==> config.mk <==
export PLATFORM = ihp-sg13g2
export DESIGN_NAME = ham_8_4_enc_stream
export DESIGN_NICKNAME = d
export VERILOG_FILES = /design/src/rtl/ham_8_4_enc_stream.sv
export SDC_FILE = /design/constraint.sdc
export NUM_CORES = 1
export LEC_CHECK = 0
export BUFFER_PORTS_ARGS = -buffer_cell sg13g2_buf_2
export CORE_MARGIN = 25
export CORE_UTILIZATION = 45
export CTS_CLUSTER_DIAMETER = 40
export DETAILED_ROUTE_END_ITERATION = 7
export PLACE_DENSITY = 0.69
export SYNTH_ARGS = -nofsm -noshare
export SYNTH_HDL_FRONTEND = slang
export SYNTH_SLANG_ARGS = --single-unit
==> constraint.sdc <==
create_clock -name clk -period 1.61 [get_ports clk]
set_clock_uncertainty 0.15 [all_clocks]
set_input_delay 0.322 -clock clk [delete_from_list [all_inputs] [get_ports clk]]
set_output_delay 0.322 -clock clk [all_outputs]
set_load 0.05 [all_outputs]
==> src/rtl/ham_8_4_enc_stream.sv <==
// Streaming Hamming(8,4) SECDED encoder: the transmit end of the ham_8_4 channel.
// Four-bit words are encoded, optionally corrupted by a one-shot injection mask,
// and queued in a two-entry FIFO that feeds a valid/ready codeword output.
// The FIFO is a head/tail register pair, so out_code is always the head register.
// That keeps out_code stable under backpressure.

module ham_8_4_enc_stream #(
  parameter int CNT_W  = 16,
  parameter bit INJ_EN = 1'b1
) (
  input  logic             clk,
  input  logic             rst_n,
  input  logic             in_valid,
  output logic             in_ready,
  input  logic [4:1]       in_data,
  output logic             out_valid,
  input  logic             out_ready,
  output logic [8:1]       out_code,
  input  logic             inj_arm,
  input  logic [8:1]       inj_mask,
  output logic             inj_pending,
  output logic [CNT_W-1:0] word_cnt
);

  logic [1:0] occ;
  logic [8:1] head_q;
  logic [8:1] tail_q;
  logic       push;
  logic       pop;
  logic       p1;
  logic       p2;
  logic       p4;
  logic       pg;
  logic [8:1] code_raw;
  logic [8:1] apply_mask;
  logic [8:1] code_word;

  // Handshake flags decoded from the occupancy register only, so there is no
  // combinational path from in_valid or out_ready to the ready/valid outputs.
  always_comb begin
    in_ready  = (occ != 2'd2);
    out_valid = (occ != 2'd0);
    push      = in_valid & in_ready;
    pop       = out_valid & out_ready;
  end

  // Encode the incoming word; the overall parity covers the seven upper bits,
  // and the injection mask is applied afterwards so single/double errors are exact.
  always_comb begin
    p1        = in_data[4] ^ in_data[3] ^ in_data[1];
    p2        = in_data[4] ^ in_data[2] ^ in_data[1];
    p4        = in_data[3] ^ in_data[2] ^ in_data[1];
    code_raw  = {p1, p2, in_data[4], p4, in_data[3], in_data[2], in_data[1], 1'b0};
    pg        = ^code_raw[8:2];
    code_raw[1] = pg;
    code_word = code_raw ^ apply_mask;
  end

  generate
    if (INJ_EN) begin : g_inj
      logic [8:1] mask_q;
      logic       pend_q;

      // A word accepted in the same cycle as a re-arm still sees the old mask.
      // The freshly armed mask waits for the following word.
      always_ff @(posedge clk or negedge rst_n) begin
        if (!rst_n) begin
          mask_q <= 8'h00;
          pend_q <= 1'b0;
        end else if (inj_arm) begin
          mask_q <= inj_mask;
          pend_q <= 1'b1;
        end else if (push) begin
          pend_q <= 1'b0;
        end
      end

      assign apply_mask  = pend_q ? mask_q : 8'h00;
      assign inj_pending = pend_q;
    end else begin : g_no_inj
      assign apply_mask  = 8'h00;
      assign inj_pending = 1'b0;
    end
  endgenerate

  // Two-entry FIFO: head is the output word and tail is the second-oldest word.
  // A pop shifts tail into head. A push lands in head when head is free or being vacated.
  always_ff @(posedge clk or negedge rst_n) begin
    if (!rst_n) begin
      occ    <= 2'd0;
      head_q <= 8'h00;
      tail_q <= 8'h00;
    end else begin
      case ({push, pop})
        2'b10: begin
          if (occ == 2'd0) head_q <= code_word;
          else             tail_q <= code_word;
          occ <= occ + 2'd1;
        end
        2'b01: begin
          if (occ == 2'd2) head_q <= tail_q;
          occ <= occ - 2'd1;
        end
        2'b11: begin
          if (occ == 2'd2) begin
            head_q <= tail_q;
            tail_q <= code_word;
          end else begin
            head_q <= code_word;
          end
        end
        default: begin
          occ <= occ;
        end
      endcase
    end
  end

  assign out_code = head_q;

  // Count delivered codewords; wraps naturally at the counter width.
  always_ff @(posedge clk or negedge rst_n) begin
    if (!rst_n) begin
      word_cnt <= '0;
    end else if (pop) begin
      word_cnt <= word_cnt + CNT_W'(1);
    end
  end

endmodule

# Yosys cells after proc, flatten, opt, wreduce, memory -nomap -nowiden
# Index checks and enable logic that the tools add are counted.
dict set report classes {
  mux 11
  eq_ne 9
  bitwise 9
  addsub 3
  n_reduce_logical 9
}
# operator count
set op_table {}
lappend op_table {{two-way mux 8 bit} 6}
lappend op_table {{case mux 8 bit (3 select lines)} 1}
lappend op_table {{adder 16 x 1 -> 16 bit (second input constant)} 1}
lappend op_table {{case mux 8 bit (2 select lines)} 1}
lappend op_table {{!= test 2 bit (second input constant)} 5}
lappend op_table {{nonzero test 2 bit} 4}
lappend op_table {{XOR 8 bit} 1}
lappend op_table {{XOR reduction 7 bit} 1}
lappend op_table {{== test 2 bit (second input constant)} 3}
lappend op_table {{AND reduction 3 bit} 2}
lappend op_table {{XOR 1 bit} 6}
lappend op_table {{case mux 2 bit (2 select lines)} 1}
lappend op_table {{nonzero test 3 bit} 1}
lappend op_table {{adder 2 x 1 -> 2 bit (second input constant)} 1}
lappend op_table {{bitwise AND 1 bit} 2}
lappend op_table {{== test 2 x 1 -> 1 bit (second input constant)} 1}
lappend op_table {{logical NOT 2 bit} 1}
lappend op_table {{two-way mux 1 bit} 2}
lappend op_table {{subtractor 2 x 1 -> 2 bit (second input constant)} 1}
dict set report totals {
  regBits 43
  in_bits 17
  word_cells 47
  out_inout_bits 27
}

# Logic depth before layout (Yosys ltp)
# Gate-level depths: netlist (run 1).
dict set report depth {
  ltp_word 6
  mapped_depth 5
  mapped_depth_nobuf 4
}

# Least setup slack after synthesis (run 1)
# No wires, ideal clock.
dict set report synth_path {
  path_kind {reg2reg}
  startpoint {register word_cnt[1]}
  endpoint {register word_cnt[13]}
  path_stages_with_launch 5
  synth_period_minus_slack_ps 1272
  n_path_buf 0
  arrival_time_ps 993
  t_required_ps 1330
  slack_ps 338
  setup_ps 130
  cell_sequence {dfrbpq_1 -> nand3_1 -> nor3_2 -> nand4_1 -> xnor2_1}
}
dict set report synth_between {
  elab_chain_len 1
}
# item line
set synth_rtl {}
lappend synth_rtl {{from (decl)} 22} ;# output logic [CNT_W-1:0] word_cnt
lappend synth_rtl {{from (signal assigned)} 126} ;# word_cnt <= word_cnt + CNT_W'(1);
lappend synth_rtl {{adder 16 x 1 -> 16 bit} 126}
# Every way passes these cells.
# A chain may end at the register's enable or synchronous reset.

# Final worst setup path (run 1)
dict set report layout_path {
  startpoint {register occ[0]}
  endpoint {register head_q, in the netlist out_code[7]}
}
dict set report layout_between {
  elab_chain_len 5
  elab_cells_between_ends 15
  cone_classes {eq/ne: 7; mux: 2; bitwise: 2; reduce/logical: 4}
}
# item line
set layout_rtl {}
lappend layout_rtl {{from (decl)} 25} ;# logic [1:0] occ;
lappend layout_rtl {{from (signal assigned)} 98} ;# occ <= occ + 2'd1;
lappend layout_rtl {{from (signal assigned)} 102} ;# occ <= occ - 2'd1;
lappend layout_rtl {{!= test 2 bit / nonzero test 2 bit (equally long branches)} {41, 42}}
lappend layout_rtl {{bitwise AND 1 bit, on equally long branches} {43, 44}}
lappend layout_rtl {{== test 2 x 1 -> 1 bit / == test 2 bit (equally long branches)} 94} ;# case ({push, pop})
lappend layout_rtl {{!= test 2 bit (no source line) / nonzero test 3 bit (equally long branches)} n/a}
lappend layout_rtl {{AND reduction 3 bit (no source line)} n/a}
lappend layout_rtl {{to (signal assigned)} 96} ;# if (occ == 2'd0) head_q <= code_word;
lappend layout_rtl {{to (signal assigned)} 101} ;# if (occ == 2'd2) head_q <= tail_q;
lappend layout_rtl {{to (signal assigned)} 106} ;# head_q <= tail_q;
lappend layout_rtl {{to (decl)} 26} ;# logic [8:1] head_q;
# Several ways; a longest one is shown, not always the timed one.

==> results of run 1 <==
[cells in the final DEF (no fill, tap or decap), drive strengths merged, types with 3 or more instances in the layout]
| cell | Yosys | layout |
|---|---|---|
| dfrbpq | 43 | 43 |
| nand4 | 3 | 3 |
| xnor2 | 20 | 20 |
| o21ai | 13 | 13 |
| xor2 | 10 | 10 |
| nor2b | 4 | 4 |
| buf | 6 | 71 |
| nand2 | 27 | 27 |
| nand3 | 7 | 7 |
| a21o | 3 | 3 |
| nor2 | 7 | 7 |
| inv | 6 | 11 |
| mux2 | 13 | 13 |
| a221oi | 4 | 4 |
[flip-flops by register name, summed over array words and instances, names as in the netlist]
name          flops
word_cnt         16
g_inj.mask_q      8
out_code          8
tail_q            8
occ               2
inj_pending       1
[metrics by stage]
stage | hold slack, ns | std cells | setup slack, ns
6_report | 0.120 | 250 | 0.269
5_1_grt | 0.102 | 250 | 0.147
4_1_cts | 0.111 | 250 | 0.251
3_5_place_dp | 0.124 | 236 | 0.163
3_3_place_gp | 0.123 | 235 | 0.192
2_1_floorplan | 0.113 | 180 | 0.338
[worst register-to-register path, delay by kind of cell, from the launching register on]
family	cells	stage delay, ns
compound gates	3	0.52
buf+inv	1	0.17
flops	1	0.24
simple gates	1	0.11
[cells by family (layout without fill, tap and decap cells)]
| kind of cell | Yosys count | count (layout) | share of synthesized area (%) |
|---|---|---|---|
| xor+xnor | 30 | 30 | 12.0 |
| simple gates | 60 | 60 | 14.3 |
| compound gates | 22 | 22 | 6.73 |
| buf+inv | 12 | 82 | 2.11 |
| mux | 13 | 13 | 6.53 |
| flops | 43 | 43 | 58.3 |
[cell type report]
type / count / area, um^2
clock buffers: 9 / 131
repair buffers: 62 / 532
inverters: 6 / 32.7
clock inverters: 5 / 27.2
multi-input cells: 125 / 1430
fillers: 434 / 3460
flip-flops and latches: 43 / 2110
[worst max path at each step]
stage	from	to	slack (ns)	cells past startpoint
after CTS	occ[0]$_DFFE_PN0P_	out_code[1]$_DFFE_PN0P_	0.25	5
after detailed placement	out_ready	word_cnt[15]$_DFFE_PN0P_	0.16	6
final	occ[0]$_DFFE_PN0P_	out_code[7]$_DFFE_PN0P_	0.27	5
after global placement	out_ready	word_cnt[15]$_DFFE_PN0P_	0.19	6
after floorplan	word_cnt[1]$_DFFE_PN0P_	word_cnt[13]$_DFFE_PN0P_	0.34	4
after global routing	occ[0]$_DFFE_PN0P_	out_code[1]$_DFFE_PN0P_	0.15	5
[power groups by stage]
stage	Sequential (mW)	Clock (mW)	Combinational [mW]
2_1_floorplan	2.16	0	0.279
3_3_place_gp	1.92	0	0.762
3_5_place_dp	1.92	0	0.775
4_1_cts	1.91	0.466	0.780
5_1_grt	1.93	0.509	0.824
6_report	1.90	0.452	0.761
[per-layer routing]
layer	track usage [%]	vias to the layer above	part of all wire, %
Metal2	10.7	587	51
Metal5	0	-	0
Metal4	0	0	0.51
Metal3	7.40	6	49
Metal1	-	776	-
==> flow_summary_export.csv, run 1 <==
group,metric,value,unit
hold_path,hold_path_end,"inj_pending$_DFFE_PN0P_",
worst_setup_path,worst_reg2reg_path_length_in_cells,5,
grt,grt_first_pass_wirelength,9330,um
cts,cts_resized,0,
power,relative_contribution_of_the_clock_network_to_total_power,14.5,%
cts,clk_transition_reported_paths,0.04,ns
worst_setup_path,timing.rr.end,"out_code[7]$_DFFE_PN0P_",
timing,timing.max_slew.rel_slack,88.6,%
finish,finish.net_count,264,
grt,vias_in_the_first_global_route,1428,
cts,cts.path.max_buffers,2,
yosys,ys_ff_latch,43,
cts,clock-sinks,43,
hold_path,min_from,"inj_arm",
worst_setup_path,slowest_stage,"sg13g2_o21ai_1",
finish,finish.utilization,55.2,%
yosys,ys_dominant_reg_cell,"sg13g2_dfrbpq_1",
timing,drv_fanout,0,
timing,final_period_minus_worst_setup_slack,1.34,ns
timing,timing.final.setup_violations,0,
power,vdd_drop_max,2.93,mV
cts,tritoncts,"built",
drt,dr.pass1.iters,2,
timing,final-max-slew-violation-count,0,
floorplanning,taps,0,
yosys,yosysWarningCount,1,
floorplanning,die_area,0.0195,mm^2
timing,max_freq,746,MHz
grt,grtUsageTotal,4.44,%
worst_setup_path,startpoint_type,"flop",
timing,final.setup.tns,0,ns
power,power.switching,856,uW
yosys,synth_area,0.00361,mm^2
worst_setup_path,timing_worst_setup_path_type,"reg2reg",
finish,insertedDiodeCount,0,
yosys,yosysMostFrequentCell,"sg13g2_dfrbpq_1",
worst_setup_path,cp_slowest_stage_delay,0.28,ns
cts,clk_latency,0.23,ns
cts,cts-htree-levels,3,
power,comb_power_share,24.4,%
floorplanning,rows,23,
drt,drtAntennaViolNets,0,
finish,areaGrowthSynthToFinish,17.9,%
yosys,yosysTopAreaCell,"sg13g2_dfrbpq_1",
cts,hold_buffers,0,
power,netSwitchingFraction,27.5,%
worst_setup_path,critical_path.reg2reg.startpoint,"occ[0]$_DFFE_PN0P_",
yosys,mappedNetlistNets,197,
power,power.share.sequential,61.1,%
timing,tightestPinTransition,0.285,ns
yosys,synthesis.area_per_instance,20.1,um^2
worst_setup_path,timing.reg2reg.setup_slack,0.27,ns
power,post-layout-total-power,3.12,mW
worst_setup_path,critPathRequiredTime,1.53,ns
drt,drt-total-wl,6130,um
grt,antenna_found_initial,0,
drt,metal3WireLength,2980,um
timing,rsz0062_at_grt,"no",
timing,finalCritPeriodShare,83.3,%
cts,root_cell_of_the_clock_tree,"sg13g2_buf_4",
hold_path,timing.hold.worst_path_depth,2,
hold_path,holdCritPathClass,"in2reg",
worst_setup_path,crit_buf_inv,1,
power,internal-power,2.26,mW
finish,post_route_cells_drive_above_1_share,23.2,%
outcome,run_status,"finished, final reports clean",
yosys,synth_seq_area_share,58.3,%
place,gp_congestion,0.525,
floorplanning,initial_utilization,46.8,%
grt,globalRoute.totalOverflow,0,
worst_setup_path,path_max_fanout,8,
floorplanning,placeableCoreArea,0.00772,mm^2
yosys,synth.top_cells.by_area,"sg13g2_dfrbpq_1 (58%), sg13g2_xnor2_1 (8.0%), sg13g2_mux2_1 (6.5%)",
timing,report.final.hold_viol_count,0,
drt,drt-metal2-wl,3120,um
place,dp_hpwl,4930,um
worst_setup_path,critical_path.top_delay_family,"compound AO/OA/AOI/OAI gates",
job,maxCapViolCount,0,
drt,post-route-drc-count,0,
worst_setup_path,timing.critical_path.arrival,1.27,ns
power,power.leakage,237,nW
place,number_of_buffer_cells_added_on_primary_ports,43,
yosys,synthesis.instances,180,
power,cellPowerDensity,731,mW/mm^2
worst_setup_path,crit_path_cell_trace,"o21ai_1 -> a21oi_2 -> buf_1 -> nor2b_1 -> a221oi_1",
cts,numCtsBuffers,9,
drt,metal4_length,31,um
drt,drt_first_iter_violations,69,
floorplanning,floorplan.io_pins,44,
grt,grt_max_degree,9,
drt,post_drt_wl_per_cell,24.5,um
worst_setup_path,critPathCaptureType,"flop",
floorplanning,fp.dieH,140,um
finish,final_design_area_no_fill,0.00426,mm^2
place,placedInstanceArea,0.00410,mm^2
yosys,cell_types_with_the_highest_counts_after_synthesis,"sg13g2_dfrbpq_1 (43), sg13g2_nand2_1 (27), sg13g2_xnor2_1 (20)",
drt,vias_per_cell,5.48,
floorplanning,fp.dieW,140,um
cts,post-cts-setup-buffers,0,
yosys,netlist.area_leader.share,58.3,%
drt,vias,1369,
yosys,synth.lib_cells_used.distinct,23,
(Power assumes the default switching activity.)
==> inputs of run 2 (changes only) <==
Settings changed: PLACE_DENSITY 0.69 to 0.72.
Clock period 1.61 ns to 1.1 ns, I/O delays scaled along.
==> run 2 against run 1 <==
  * Combinational power grew 84%
  * Utilization increased by 6.2 points
  * Cell count grew 14%
  * The flow now finishes with violations (negative setup slack)
  * Largest cell class unchanged
  * Power is 56% higher
  * Sequential share of layout area fell by 4.7 points
  * Sequential cell count is the same
  * Die area did not move
  * Critical path depth shrank 1
  * Sequential power rose by 45%
  * Cell area is 11% higher
==> flow_summary_export.csv, run 2 (synthesis results as in run 1) <==
group,metric,value,unit
grt,grt_max_degree,9,
cts,clk_transition_reported_paths,0.05,ns
timing,setup_slack,-0.0702,ns
place,dp_hpwl,5130,um
finish,finish.utilization,61.4,%
drt,dr.pass1.iters,4,
worst_setup_path,worst_reg2reg_path_length_in_cells,4,
hold_path,holdCritPathClass,"in2reg",
power,post-layout-total-power,4.86,mW
grt,grtUsageTotal,4.69,%
drt,drt-total-wl,6410,um
place,placedInstanceArea,0.00430,mm^2
timing,rsz0062_at_grt,"yes",
grt,globalRoute.totalOverflow,0,
worst_setup_path,worst_path_most_repeated_cell,"sg13g2_buf_8",
floorplanning,rows,23,
drt,drtAntennaViolNets,0,
cts,clk_latency,0.23,ns
outcome,failing_checks,"negative setup slack",
drt,vias,1484,
worst_setup_path,path_max_fanout,3,
floorplanning,initial_utilization,46.8,%
worst_setup_path,slowest_stage,"sg13g2_dfrbpq_1",
timing,final_period_minus_worst_setup_slack,1.17,ns
timing,timing.max_slew.rel_slack,90.2,%
floorplanning,placeableCoreArea,0.00772,mm^2
timing,report.final.hold_viol_count,0,
worst_setup_path,critPathRequiredTime,0.73,ns
worst_setup_path,timing.critical_path.arrival,0.80,ns
drt,drt_first_iter_violations,48,
finish,areaGrowthSynthToFinish,31.1,%
finish,filler_cell_count,394,
grt,antenna_found_initial,0,
power,power.leakage,219,nW
power,vdd_drop_max,5.41,mV
place,place.detailed.instances,258,
timing,finalCritPeriodShare,106,%
job,maxCapViolCount,0,
floorplanning,floorplan.io_pins,44,
finish,post_route_cells_drive_above_1_share,30.8,%
floorplanning,fp.dieH,140,um
finish,layout.cells.non_filler,286,
timing,tightestPinTransition,0.245,ns
worst_setup_path,timing_worst_setup_path_type,"reg2out",
floorplanning,die_area,0.0195,mm^2
timing,drv_fanout,0,
cts,cts-htree-levels,3,
timing,max_freq,855,MHz
cts,clock-sinks,43,
drt,vias_per_cell,5.19,
floorplanning,taps,0,
cts,hold_buffers,0,
finish,regMostFlops,"word_cnt",
place,number_of_buffer_cells_added_on_primary_ports,43,
finish,layout_common_cells,"sg13g2_buf_2 (45), sg13g2_buf_1 (40), sg13g2_dfrbpq_1 (34), sg13g2_nand2_1 (23), sg13g2_xnor2_1 (20)",
finish,largest_register_ff_count,16,
finish,layout_commonest_cell,"sg13g2_buf_2",
worst_setup_path,critPathCaptureType,"output port",
finish,finish.net_count,298,
worst_setup_path,startpoint_type,"flop",
drt,post_drt_wl_per_cell,22.4,um
power,cellPowerDensity,1020,mW/mm^2
cts,cts.path.max_buffers,2,
cts,root_cell_of_the_clock_tree,"sg13g2_buf_4",
timing,holdWs,0.0248,ns
drt,post-route-drc-count,0,
outcome,run_status,"complete, but fails checks",
place,gp_congestion,0.518,
cts,tritoncts,"built",
worst_setup_path,crit_path_cell_trace,"buf_2 -> buf_8 -> or2_2 -> buf_8",
timing,timing.final.setup_violations,7,
cts,numCtsBuffers,9,
floorplanning,fp.dieW,140,um
grt,grt_first_pass_wirelength,10200,um
timing,final-max-slew-violation-count,0,
worst_setup_path,cp_slowest_stage_delay,0.18,ns
finish,insertedDiodeCount,0,
hold_path,timing.hold.worst_path_depth,2,
grt,vias_in_the_first_global_route,1634,
finish,final_design_area_no_fill,0.00474,mm^2
run 2: final cells by class:
class | instances | area (um^2) | share of cell area [%]
Sequential cell | 43 | 2120 | 44.8
Timing Repair Buffer | 96 | 954 | 20.1
Inverter | 6 | 34.5 | 0.727
Clock inverter | 5 | 27.2 | 0.574
Multi-Input combinational cell | 125 | 1460 | 30.7
Clock buffer | 11 | 145 | 3.06
run 2: metrics by stage:
step	setup WS (ns)	setup TNS, ns
2_1_floorplan	-0.0825	-0.345
3_3_place_gp	-0.0985	-1.09
3_5_place_dp	-0.111	-1.20
4_1_cts	-0.0804	-0.207
5_1_grt	-0.120	-1.61
6_report	-0.0702	-0.142
run 2: worst paths after layout:
kind / from / to / slack, ns
max: occ[1]$_DFFE_PN0P_ / out_valid / -0.07
min: inj_mask[4] / g_inj.mask_q[4]$_DFFE_PN0P_ / 0.02
max reg2reg: occ[1]$_DFFE_PN0P_ / out_code[7]$_DFFE_PN0P_ / -0.03
min reg2reg: word_cnt[15]$_DFFE_PN0P_ / word_cnt[15]$_DFFE_PN0P_ / 0.13
max in group asynchronous: rst_n / out_code[1]$_DFFE_PN0P_ / 0.45
min in group asynchronous: rst_n / tail_q[4]$_DFFE_PN0P_ / 0.06
run 2: critical path: cells and delay by family (launching register included):
kind | cells | cell delay, ns
buffers and inverters | 3 | 0.26
DFF | 1 | 0.18
and+or+nand+nor | 1 | 0.13
run 2: routing by layer:
| metal | wire [um] | GRT usage, % |
|---|---|---|
| Metal2 | 3410 | 11.4 |
| Metal3 | 2970 | 7.76 |
| Metal4 | 24 | 0 |
| Metal5 | 0 | 0 |
run 2: report_power, final:
part           switching, mW  internal, mW
Combinational          0.824         0.576
Clock                  0.362         0.335
Sequential             0.128          2.63
Total                   1.32          3.54
run 2: timing repair:
action / in CTS / in global routing
setup buffers: 4 / 8
endpoints found under the hold margin: 0 / 0
endpoints found under the setup margin: 14 / 30
pin swaps: 6 / 10
resized for setup: 15 / 19
